$ cat src/rtl/riio_gpi_pkg.sv
//------------------------------------------------------------------------------
// Module   : riio_gpi_pkg
// Brief    : Shared types and constants for the riio GPI bank.
// Revision : 1.0 - initial release
//------------------------------------------------------------------------------
`default_nettype none

package riio_gpi_pkg;

  // Per-channel pull mode, as carried on each 2-bit slice of MODE_I
  typedef enum logic [1:0] {
    NONE = 2'b00,
    PD   = 2'b01,
    PU   = 2'b10,
    KEEP = 2'b11
  } gpi_mode_e;

  // Bit positions inside each channel's 2-bit interrupt mask slice
  localparam int c_MASK_RISE = 0;
  localparam int c_MASK_FALL = 1;

endpackage

`default_nettype wire

$ cat src/rtl/riio_gpi_chan.sv
//------------------------------------------------------------------------------
// Module   : riio_gpi_chan
// Brief    : One GPI channel: synchroniser, glitch filter, edge detect,
//            sticky pending flag and pad pull decode.
// Revision : 1.0 - initial release
//------------------------------------------------------------------------------
`default_nettype none

module riio_gpi_chan
  import riio_gpi_pkg::*;
#(
  parameter int SYNC_STAGES = 2,
  parameter int FILT_W      = 8
) (
  input  logic              clk,
  input  logic              rst_n,
  input  logic              i_pad,
  input  logic              i_en,
  input  logic [1:0]        i_mode,
  input  logic [FILT_W-1:0] i_filt,
  input  logic [1:0]        i_mask,
  input  logic              i_clr,
  output logic              o_pu,
  output logic              o_pd,
  output logic              o_lvl,
  output logic              o_rise,
  output logic              o_fall,
  output logic              o_pend
);

  logic [SYNC_STAGES-1:0] r_sync;
  logic [FILT_W-1:0]      r_cnt;
  logic                   r_lvl;
  logic                   r_rise;
  logic                   r_fall;
  logic                   r_pend;

  logic                   w_s;
  logic [FILT_W-1:0]      w_f;
  logic                   w_thr_hit;
  logic                   w_set;
  logic                   w_keep_hi;
  gpi_mode_e              w_mode;

  assign w_s       = r_sync[SYNC_STAGES-1];
  // Thresholds 0 and 1 both collapse to a single-sample acceptance
  assign w_f       = (i_filt == '0) ? FILT_W'(1) : i_filt;
  // >= rather than == so a threshold lowered below the running count fires at once
  assign w_thr_hit = (r_cnt >= (w_f - FILT_W'(1)));
  assign w_set     = (r_rise & i_mask[c_MASK_RISE]) | (r_fall & i_mask[c_MASK_FALL]);
  assign w_mode    = gpi_mode_e'(i_mode);
  assign w_keep_hi = r_lvl & i_en;

  // Synchroniser chain for the asynchronous pad data; disabled channels read 0
  always_ff @(posedge clk or negedge rst_n) begin
    if (!rst_n) begin
      r_sync <= '0;
    end else if (!i_en) begin
      r_sync <= '0;
    end else begin
      r_sync <= {r_sync[SYNC_STAGES-2:0], i_pad};
    end
  end

  // Debounce filter: accept a new level after F consecutive differing samples
  always_ff @(posedge clk or negedge rst_n) begin
    if (!rst_n) begin
      r_cnt  <= '0;
      r_lvl  <= 1'b0;
      r_rise <= 1'b0;
      r_fall <= 1'b0;
    end else begin
      r_rise <= 1'b0;
      r_fall <= 1'b0;
      if (!i_en) begin
        // Disable drops the level silently, without an edge pulse
        r_cnt <= '0;
        r_lvl <= 1'b0;
      end else if (w_s == r_lvl) begin
        r_cnt <= '0;
      end else if (w_thr_hit) begin
        r_lvl  <= w_s;
        r_cnt  <= '0;
        r_rise <= w_s;
        r_fall <= ~w_s;
      end else if (r_cnt != '1) begin
        r_cnt <= r_cnt + FILT_W'(1);
      end
    end
  end

  // Sticky pending flag; a new set outranks a simultaneous clear
  always_ff @(posedge clk or negedge rst_n) begin
    if (!rst_n) begin
      r_pend <= 1'b0;
    end else begin
      r_pend <= w_set | (r_pend & ~i_clr);
    end
  end

  // Pad pull decode; keeper follows the registered level so it cannot glitch
  always_comb begin
    o_pu = 1'b0;
    o_pd = 1'b0;
    case (w_mode)
      NONE: begin
        o_pu = 1'b0;
        o_pd = 1'b0;
      end
      PD: o_pd = i_en;
      PU: o_pu = i_en;
      KEEP: begin
        o_pu = w_keep_hi;
        o_pd = ~w_keep_hi;
      end
      default: begin
        o_pu = 1'b0;
        o_pd = 1'b0;
      end
    endcase
  end

  assign o_lvl  = r_lvl;
  assign o_rise = r_rise;
  assign o_fall = r_fall;
  assign o_pend = r_pend;

endmodule

`default_nettype wire

$ cat src/rtl/riio_gpi_bank.sv
//------------------------------------------------------------------------------
// Module   : riio_gpi_bank
// Brief    : Multi-channel GPI bank serving one pad group; one channel
//            instance per pad plus the combined interrupt request.
// Revision : 1.0 - initial release
//------------------------------------------------------------------------------
`default_nettype none

module riio_gpi_bank
  import riio_gpi_pkg::*;
#(
  parameter int N_CH        = 8,
  parameter int SYNC_STAGES = 2,
  parameter int FILT_W      = 8
) (
  input  logic                CLK_I,
  input  logic                RSTN_I,
  input  logic [N_CH-1:0]     PAD_DI_I,
  input  logic [N_CH-1:0]     EN_I,
  input  logic [2*N_CH-1:0]   MODE_I,
  input  logic [FILT_W-1:0]   FILT_I,
  input  logic [2*N_CH-1:0]   IRQ_MASK_I,
  input  logic [N_CH-1:0]     IRQ_CLR_I,
  output logic [N_CH-1:0]     IE_O,
  output logic [N_CH-1:0]     PU_O,
  output logic [N_CH-1:0]     PD_O,
  output logic [N_CH-1:0]     LVL_O,
  output logic [N_CH-1:0]     RISE_O,
  output logic [N_CH-1:0]     FALL_O,
  output logic [N_CH-1:0]     PEND_O,
  output logic                IRQ_O
);

  // Pad receivers are enabled exactly when the channel is enabled
  assign IE_O  = EN_I;
  assign IRQ_O = |PEND_O;

  generate
    for (genvar i = 0; i < N_CH; i++) begin : g_chan
      riio_gpi_chan #(
        .SYNC_STAGES (SYNC_STAGES),
        .FILT_W      (FILT_W)
      ) u_chan (
        .clk    (CLK_I),
        .rst_n  (RSTN_I),
        .i_pad  (PAD_DI_I[i]),
        .i_en   (EN_I[i]),
        .i_mode (MODE_I[2*i +: 2]),
        .i_filt (FILT_I),
        .i_mask (IRQ_MASK_I[2*i +: 2]),
        .i_clr  (IRQ_CLR_I[i]),
        .o_pu   (PU_O[i]),
        .o_pd   (PD_O[i]),
        .o_lvl  (LVL_O[i]),
        .o_rise (RISE_O[i]),
        .o_fall (FALL_O[i]),
        .o_pend (PEND_O[i])
      );
    end
  endgenerate

endmodule

`default_nettype wire

$ cat config.mk
export PLATFORM = ihp-sg13g2
export DESIGN_NAME = riio_gpi_bank
export DESIGN_NICKNAME = d
export VERILOG_FILES = /design/src/rtl/riio_gpi_pkg.sv /design/src/rtl/riio_gpi_chan.sv /design/src/rtl/riio_gpi_bank.sv
export SDC_FILE = /design/constraint.sdc
export NUM_CORES = 1
export LEC_CHECK = 0
export ABC_CLOCK_PERIOD_IN_PS = 1920
export BUFFER_PORTS_ARGS = -buffer_cell sg13g2_buf_2
export CORE_MARGIN = 35
export CORE_UTILIZATION = 48
export DETAILED_ROUTE_END_ITERATION = 6
export PLACE_DENSITY_LB_ADDON = 0.25
export SYNTH_ARGS = -nofsm -noshare
export SYNTH_HDL_FRONTEND = slang
export SYNTH_SLANG_ARGS = --single-unit
$ cat constraint.sdc
create_clock -name CLK_I -period 1.92 [get_ports CLK_I]
set_input_delay 0.288 -clock CLK_I [delete_from_list [all_inputs] [get_ports CLK_I]]
set_output_delay 0.288 -clock CLK_I [all_outputs]
set_load 0.005 [all_outputs]
Yosys cells after proc, flatten, opt, wreduce, memory -nomap -nowiden
Cells that the tools add are included.

Logic and storage cells: 340. Register bits: 112. Input port bits: 66. Output and inout port bits: 57.

Reductions and logical operators: 10. $lt $le $gt $ge: 8. Equal/unequal tests: 64. Add/sub/neg operators: 9. Muxes and demuxes: 129. Bitwise gates (word level): 72.

Operator list (count): $mux 8 (33); $mux 1 (72); $add 8x1->8 const B (8); $ge 8x8->1 (8); $ne 8x8->1 const B (8); $and 1x1->1 (32); $eq 2x2->1 const B (16); $ne 4x1->1 const B (8); $pmux 1 s2 (16); $not 1->1 (24); $eq 2x1->1 const B (8); $mux 2 (8); $ne 2x1->1 const B (8); $ne 2x2->1 const B (8); $or 1x1->1 (16); $reduce_and 2->1 (8); $eq 1x1->1 (8); $logic_not 8->1 (1); $reduce_or 8->1 (1); $sub 8x1->8 const B (1).

Longest topological paths before layout
Gate-level depths: netlist of run 1.

Depth in word-level cells: 7. Depth in mapped cells: 12. Depth with buffers taken out: 7.

Hierarchy
A second synthesis of run 1 with hierarchy kept.

Cells, all modules: 976. Area, all modules: 14333.0 sq um.

By module, submodules not included: riio_gpi_chan (g_chan[0].u_chan ...) (sequential area each 685.8 sq um, area an instance 1723.6 sq um, instances 6, cells an instance 116); riio_gpi_chan (g_chan[3].u_chan) (sequential area each 685.8 sq um, area an instance 2024.7 sq um, instances 1, cells an instance 139); riio_gpi_chan (g_chan[7].u_chan) (sequential area each 685.8 sq um, area an instance 1857.9 sq um, instances 1, cells an instance 130); riio_gpi_bank (sequential area each 0.0 sq um, area an instance 108.9 sq um, instances 1, cells an instance 11).

Worst setup path before layout of run 1
No wires, ideal clock.

Path kind: in2reg. From: input port FILT_I[1]. To: register g_chan[0].u_chan.r_cnt[0]. Arrival: 1511 ps. Buffers on the path: 3. Required time: 1800 ps. Setup slack: 289 ps. Stages: 10. Setup time: 120 ps. Cell sequence: buf_8 -> or3_1 -> buf_4 -> nor4_2 -> a221oi_1 -> nand4_1 -> nand3_1 -> a221oi_1 -> buf_4 -> nor2b_2.

Longest elaborated chain between the ends: 7. Elaborated cells on any way between the ends: 8. Classes of those cells: add/sub: 1; order compare: 1; eq/ne: 1; mux: 4; reduce/logical: 1.

Ends and longest elaborated chain: start, declared (line riio_gpi_bank.sv:21) `input logic [FILT_W-1:0] FILT_I,`; $logic_not 8->1 (line riio_gpi_chan.sv:47) `assign w_f = (i_filt == '0) ? FILT_W'(1) : i_filt;`; $mux 8 * (line riio_gpi_chan.sv:47); $sub 8x1->8 * (line riio_gpi_chan.sv:49) `assign w_thr_hit = (r_cnt >= (w_f - FILT_W'(1)));`; $ge 8x8->1 * (line riio_gpi_chan.sv:49); $mux 8 (line riio_gpi_chan.sv:81) `end else if (w_thr_hit) begin`; $mux 8 (line riio_gpi_chan.sv:79) `end else if (w_s == r_lvl) begin`; $mux 8 (line riio_gpi_chan.sv:75) `if (!i_en) begin`; end signal, assigned (line riio_gpi_chan.sv:87) `r_cnt <= r_cnt + FILT_W'(1);`; end, declared (line riio_gpi_chan.sv:32) `logic [FILT_W-1:0] r_cnt;`.

Mark *: on every way between the ends. The rest lies on a longest branch, timed or not. A chain may end at the register's enable or synchronous reset.

Final worst setup path of run 1
From: input port FILT_I[1]. To: register g_chan[4].u_chan.r_cnt[3].

Longest elaborated chain between the ends: 7. Elaborated cells on any way between the ends: 8. Classes of those cells: add/sub: 1; order compare: 1; eq/ne: 1; mux: 4; reduce/logical: 1.

Ends and longest elaborated chain (line): $logic_not 8->1 (riio_gpi_chan.sv:47); $mux 8 * (riio_gpi_chan.sv:47); $sub 8x1->8 * (riio_gpi_chan.sv:49); $ge 8x8->1 * (riio_gpi_chan.sv:49); $mux 8 (riio_gpi_chan.sv:81); $mux 8 (riio_gpi_chan.sv:79); $mux 8 (riio_gpi_chan.sv:75); end signal, assigned (riio_gpi_chan.sv:87); end, declared (riio_gpi_chan.sv:32).

Marked as above.

==> results.ini, run 1 <==
[grt]
grt_pass1_wl_um=43570
grt_pass1_vias=6603
grt_max_degree=17
globalRouteOverflowTotal=0
gr-usage-all-layers_pct=6.831
antenna_found_initial=0

[worst_hold_path]
hold_path.class=input port to register
hold_start=IRQ_CLR_I[0]

[layout]
n_antenna_cell=0
multiInputGateArea_um2=6229
fin_util_pct=55.27
drive_gt1_share_pct=16.68
seq_area_um2=5487
area_delta_synth_final_pct=12.99
finalInstanceArea_um2=14830
fillCellCount=1532
final_nets=1111
fin_cells=1043

[cts]
htreeDepth=4
clk_pin_slew_worst_paths_ps=30
postCtsResizedCells=0
hold_buffers=0
cts_buffers=17
clock-sinks=112
cts_tree=built
cts_setup_buffers=0
cts_buffer_depth=2
cts_root_buf=buf_8
clk-insertion-delay-late_ps=320

[floorplan]
fp.dieArea_um2=55400
rows=43
io_pins=123
start_util_pct=48.91
die_w_um=235.4
dieHeight_um=235.4
core-area_um2=26840
tapCellCount=0

[worst_setup_path]
cp.arrival_ps=1850
cp_data_required_time_ps=2090
cp-end-kind=register
worst_setup_path_start_kind=input port
reg2reg_from=g_chan[6].u_chan.r_cnt[0]$_DFF_PN0_
crit_type=input port to register
path_max_fanout=8
cp-startpoint=FILT_I[1]

[synthesis]
avgSynthCellArea_um2=14.25
synth.distinct_cells=35
synthesis.nets=987
ys_seq_area_share_pct=41.80
syn_inst=921
ys_seq_elements=112
yosysWarnings=1
synth_ff_type=dfrbpq_1
syn_area_um2=13130

[power]
swShare_pct=15.92
power.density_nw_per_um2=366.6
power.share.clock_pct=34.8
power_mw=5.437
power.leakage_nw=826.0
pwr-share-comb_pct=6.6
p_int_mw=4.571
power.switching_mw=0.8656
pwr-share-seq_pct=58.6
peakVddDrop_v=0.01058

[timing]
finalSetupViolCount=0
whs_ps=113.2
relSlewSlack_pct=83.24
finalCritPeriodShare_pct=87.70
setup_tns_ps=0
skew_ps=21.81
fmaxAchievable_ghz=0.5939
fin_ws_ps=236.2
worstMarginPinSlew_ps=420.2
hold_viol_final=0
rsz0062_at_grt=no
drv_fanout=1
period_needed_ps=1684
maxSlewViolCount=0

[run_status]
status=complete, but fails checks
violations=max-fanout violations

[run]
max_cap_violations=0

[route]
antenna_left=0
post_drt_wl_per_cell_um=27.37
drtPass1Iterations=4
vias=6504
wl_um=28550
drt_iter0_markers=318
drcViolationCount=0
viasPerCell=6.236

[place]
dpl_cell_area_um2=14080
place_ws_ps=-95.76
io_buffers=122
numPlacedInstances=1026
dp_hpwl_um=23330
place_congestion=0.5574

flip-flops by register name, indices dropped and copies added (netlist names):
signal / count
g_chan.u_chan.o_lvl: 8
g_chan.u_chan.o_rise: 8
g_chan.u_chan.r_cnt: 64
g_chan.u_chan.o_fall: 8
g_chan.u_chan.r_sync: 16
g_chan.u_chan.o_pend: 8
synthesized netlist by cell type, types with 2 or more instances:
| cell | count | area (um^2) |
|---|---|---|
| a21o_1 | 12 | 152.4 |
| a21oi_1 | 54 | 489.9 |
| a221oi_1 | 24 | 348.4 |
| a22oi_1 | 27 | 292.9 |
| and2_1 | 69 | 626.0 |
| and4_1 | 2 | 29.03 |
| buf_1 | 90 | 653.2 |
| buf_2 | 15 | 136.1 |
| buf_4 | 11 | 159.7 |
| buf_8 | 2 | 47.17 |
| dfrbpq_1 | 112 | 5487 |
| inv_1 | 75 | 408.2 |
| mux2_1 | 8 | 145.2 |
| nand2_1 | 61 | 442.7 |
| nand2b_1 | 29 | 263.1 |
| nand3_1 | 24 | 217.7 |
| nand3b_1 | 7 | 88.91 |
| nand4_1 | 22 | 239.5 |
| nor2_1 | 59 | 428.2 |
| nor2b_1 | 7 | 63.50 |
| nor2b_2 | 10 | 127.0 |
| nor3_1 | 16 | 145.2 |
| nor4_1 | 34 | 370.1 |
| o21ai_1 | 69 | 626.0 |
| or2_1 | 8 | 72.58 |
| or3_1 | 2 | 25.40 |
| or4_1 | 2 | 29.03 |
| xnor2_1 | 43 | 624.2 |
| xor2_1 | 21 | 304.8 |
area by class of cell:
type | instances | area share [%]
clock buffers | 17 | 5.052
inverters | 76 | 2.801
multi-input cells | 615 | 41.99
flip-flops and latches | 112 | 36.99
repair buffers | 223 | 13.16
power groups by stage:
stage / logic, mW / registers (mW) / clock network (mW)
after floorplan: 0.193 / 3.21 / 0
after global placement: 0.351 / 3.21 / 0
after detailed placement: 0.357 / 3.22 / 0
after CTS: 0.359 / 3.19 / 1.93
after global routing: 0.396 / 3.18 / 2.02
final: 0.360 / 3.19 / 1.89
path summary, 6_finish.rpt:
check | cells past startpoint | slack (ps) | to
min | 2 | 110 | g_chan[0].u_chan.o_pend$_DFF_PN0_
min reg2reg | 1 | 260 | g_chan[2].u_chan.r_sync[1]$_DFF_PN0_
max | 9 | 240 | g_chan[4].u_chan.r_cnt[3]$_DFF_PN0_
max in group asynchronous | 3 | 1170 | g_chan[6].u_chan.r_cnt[6]$_DFF_PN0_
max reg2reg | 7 | 450 | g_chan[6].u_chan.r_cnt[6]$_DFF_PN0_
min in group asynchronous | 2 | 400 | g_chan[7].u_chan.o_pend$_DFF_PN0_
critical path: stages:
cell	delay [ps]
buf_2	90
or3_1	260
nor4_1	280
nor2_1	110
buf_1	90
and2_1	90
a221oi_1	180
nand4_1	360
nor2_1	110
cell families (layout without fill, tap and decap cells):
| logic type | Yosys count | count (layout) | synth area share, % |
|---|---|---|---|
| simple gates | 356 | 356 | 24.60 |
| buf+inv | 194 | 316 | 10.75 |
| compound gates | 187 | 187 | 14.66 |
| flops | 112 | 112 | 41.80 |
| xor+xnor | 64 | 64 | 7.077 |
| mux | 8 | 8 | 1.106 |
routing by layer:
layer	routed length (um)	up-vias	track usage [%]	share of wire (%)
Metal1	-	3408	-	-
Metal5	0	-	0	0
Metal4	964	0	0.2038	3.4
Metal2	14620	2940	16.51	51
Metal3	12970	156	11.16	45
layout by cell type, fill, tap and decap left out, drive strengths merged:
cell type  netlist  routed
buf            118     240
dfrbpq         112     112
inv             76      76
and2            69      69
o21ai           69      69
nand2           61      61
nor2            60      60
a21oi           55      55
xnor2           43      43
nor4            35      35
nand2b          29      29
a22oi           27      27
a221oi          24      24
nand3           24      24
nand4           22      22
xor2            21      21
nor3            17      17
nor2b           17      17
a21o            12      12
or2              8       8
mux2             8       8
nand3b           7       7
or3              2       2
or4              2       2
and4             2       2
and3             1       1
Power figures use the tool's default switching activity.
==> inputs of run 2 (changes only) <==
Settings changed: ABC_AREA set to 1, MAX_ROUTING_LAYER set to Metal4.
==> run 2 against run 1 <==
Net effect:
- the flow still finishes with violations (max-fanout violations)
- sequential share of layout area increased by 4.9 points
- synthesized cell count shrank 14%
- sequential power barely moved
- fmax up 6.5%
- utilization is 0.79 points higher
- clock skew fell by 14 ps
- flip-flop and latch count is the same
- critical endpoint is now g_chan[1].u_chan.r_cnt[2]$_DFF_PN0_
- largest power group unchanged
==> results.ini, run 2 <==
[place]
dp_hpwl_um=18730
place_congestion=0.7445
place_ws_ps=21.18
io_buffers=122
numPlacedInstances=886
dpl_cell_area_um2=12350

[timing]
fin_ws_ps=339.3
period_needed_ps=1581
whs_ps=127.1
hold_viol_final=0
relSlewSlack_pct=89.96
fmaxAchievable_ghz=0.6326
finalSetupViolCount=0
setup_tns_ps=0
maxSlewViolCount=0
worstMarginPinSlew_ps=251.8
skew_ps=7.327
rsz0062_at_grt=no
finalCritPeriodShare_pct=82.33
drv_fanout=1

[layout]
drive_gt1_share_pct=29.35
fin_util_pct=56.06
final_common_cell=nand2_1
largest_reg_flops=64
final_nets=971
area_delta_synth_final_pct=13.56
final_cell_mix=nand2_1 (142), buf_2 (129), dfrbpq_1 (112)
finalInstanceArea_um2=13100
fin_cells=903
n_antenna_cell=0
largest-register=g_chan.u_chan.r_cnt
largestRegisters=g_chan.u_chan.r_cnt: 64 flops, g_chan.u_chan.r_sync: 16 flops

[floorplan]
rows=40
start_util_pct=49.36
io_pins=123
fp.dieArea_um2=50640
tapCellCount=0
dieHeight_um=225.0
core-area_um2=23370
die_w_um=225.0

[route]
vias=5096
wl_um=22450
post_drt_wl_per_cell_um=24.86
drt_iter0_markers=183
antenna_left=0
viasPerCell=5.643
drtPass1Iterations=5
drcViolationCount=0

[synthesis]
avgSynthCellArea_um2=14.57
synth.distinct_cells=23
ys_top_cells_by_area=dfrbpq_1 (48%), nand2_1 (8.9%), nor2_2 (6.6%), xnor2_1 (5.2%), buf_1 (4.0%)
synth_top_area_cell=dfrbpq_1
synthesis.nets=858
ys_seq_elements=112
synth_top_area_share_pct=47.56
ys_seq_area_share_pct=47.56
syn_area_um2=11540
synth.top_cells.by_count=nand2_1 (142), dfrbpq_1 (112), inv_1 (78)
yosysWarnings=1
synth.most_common_cell=nand2_1
synth_ff_type=dfrbpq_1
syn_inst=792

[power]
power.switching_mw=0.8141
p_int_mw=4.528
peakVddDrop_v=0.01116
power_mw=5.342
pwr-share-seq_pct=59.6
swShare_pct=15.24
power.density_nw_per_um2=407.8
power.share.clock_pct=35.3
power.leakage_nw=708.0
pwr-share-comb_pct=5.1

[worst_setup_path]
cp_data_required_time_ps=2090
crit_type=input port to register
cp-end-kind=register
cp.arrival_ps=1750
reg2reg_depth=14
path_max_fanout=8
worst_setup_path_start_kind=input port

[grt]
grt_pass1_wl_um=35100
gr-usage-all-layers_pct=8.097
antenna_found_initial=0
globalRouteOverflowTotal=0
grt_max_degree=17
grt_pass1_vias=5412

[cts]
clk_pin_slew_worst_paths_ps=30
clock-sinks=112
cts_buffer_depth=2
postCtsResizedCells=0
hold_buffers=0
cts_root_buf=buf_8
cts_tree=built
htreeDepth=4
clk-insertion-delay-late_ps=300
cts_buffers=17
cts_setup_buffers=0

[worst_hold_path]
hold_path.class=input port to register
hold_depth=3

[run]
max_cap_violations=0

[run_status]
status=complete, but fails checks
violations=max-fanout violations

-- run 2: layout make-up --
type	count	area, um^2
fillers	1323	10270
flip-flops and latches	112	5487
multi-input cells	525	4950
repair buffers	168	1461
clock buffers	17	749.3
inverters	81	453.6
-- run 2: final timing paths --
kind,from,endpoint,slack (ps)
setup reg to reg,g_chan[2].u_chan.r_cnt[1]$_DFF_PN0_,g_chan[2].u_chan.r_cnt[1]$_DFF_PN0_,710
hold / removal,PAD_DI_I[6],g_chan[6].u_chan.r_sync[0]$_DFF_PN0_,130
max in group asynchronous,RSTN_I,g_chan[1].u_chan.r_cnt[2]$_DFF_PN0_,1140
setup / recovery,FILT_I[6],g_chan[1].u_chan.r_cnt[2]$_DFF_PN0_,340
hold reg to reg,g_chan[3].u_chan.r_sync[0]$_DFF_PN0_,g_chan[3].u_chan.r_sync[1]$_DFF_PN0_,250
min in group asynchronous,RSTN_I,g_chan[5].u_chan.r_sync[1]$_DFF_PN0_,360
-- run 2: cells by family (layout without fill, tap and decap cells) --
| group | Yosys count | count (layout) | synth area share, % |
|---|---|---|---|
| AND/OR/NAND/NOR | 393 | 393 | 29.78 |
| buffers and inverters | 155 | 266 | 9.532 |
| flip-flops | 112 | 112 | 47.56 |
| AO/OA/AOI/OAI | 83 | 83 | 6.963 |
| XOR/XNOR | 49 | 49 | 6.166 |
-- run 2: routing by layer --
metal | up-vias | share of wire [%] | wire, um | track usage [%]
Metal3 | 60 | 48 | 10710 | 10.15
Metal5 | - | 0 | 0 | -
Metal4 | 0 | 1.2 | 275 | 0
Metal2 | 2296 | 51 | 11470 | 13.61
Metal1 | 2740 | - | - | -
-- run 2: critical path: stages --
cell     delay (ps)
buf_2            60
nor2_1          110
nand2_1          80
nor2_2           90
nor2b_2          70
buf_1           140
nand2_1         130
nand3_1         100
nand3_1          60
nand2_1          90
nand2_2          50
nand2_2          50
nand2_2          40
nand2_2          70
nand2_2          50
nand2_2         170
nor2_2           80
-- run 2: power groups by stage --
stage | Clock (mW) | Sequential [mW] | Combinational (mW)
2_1_floorplan | 0 | 3.21 | 0.144
3_5_place_dp | 0 | 3.21 | 0.272
4_1_cts | 1.92 | 3.18 | 0.273
5_1_grt | 2.01 | 3.18 | 0.302
3_3_place_gp | 0 | 3.21 | 0.264
6_report | 1.89 | 3.19 | 0.270
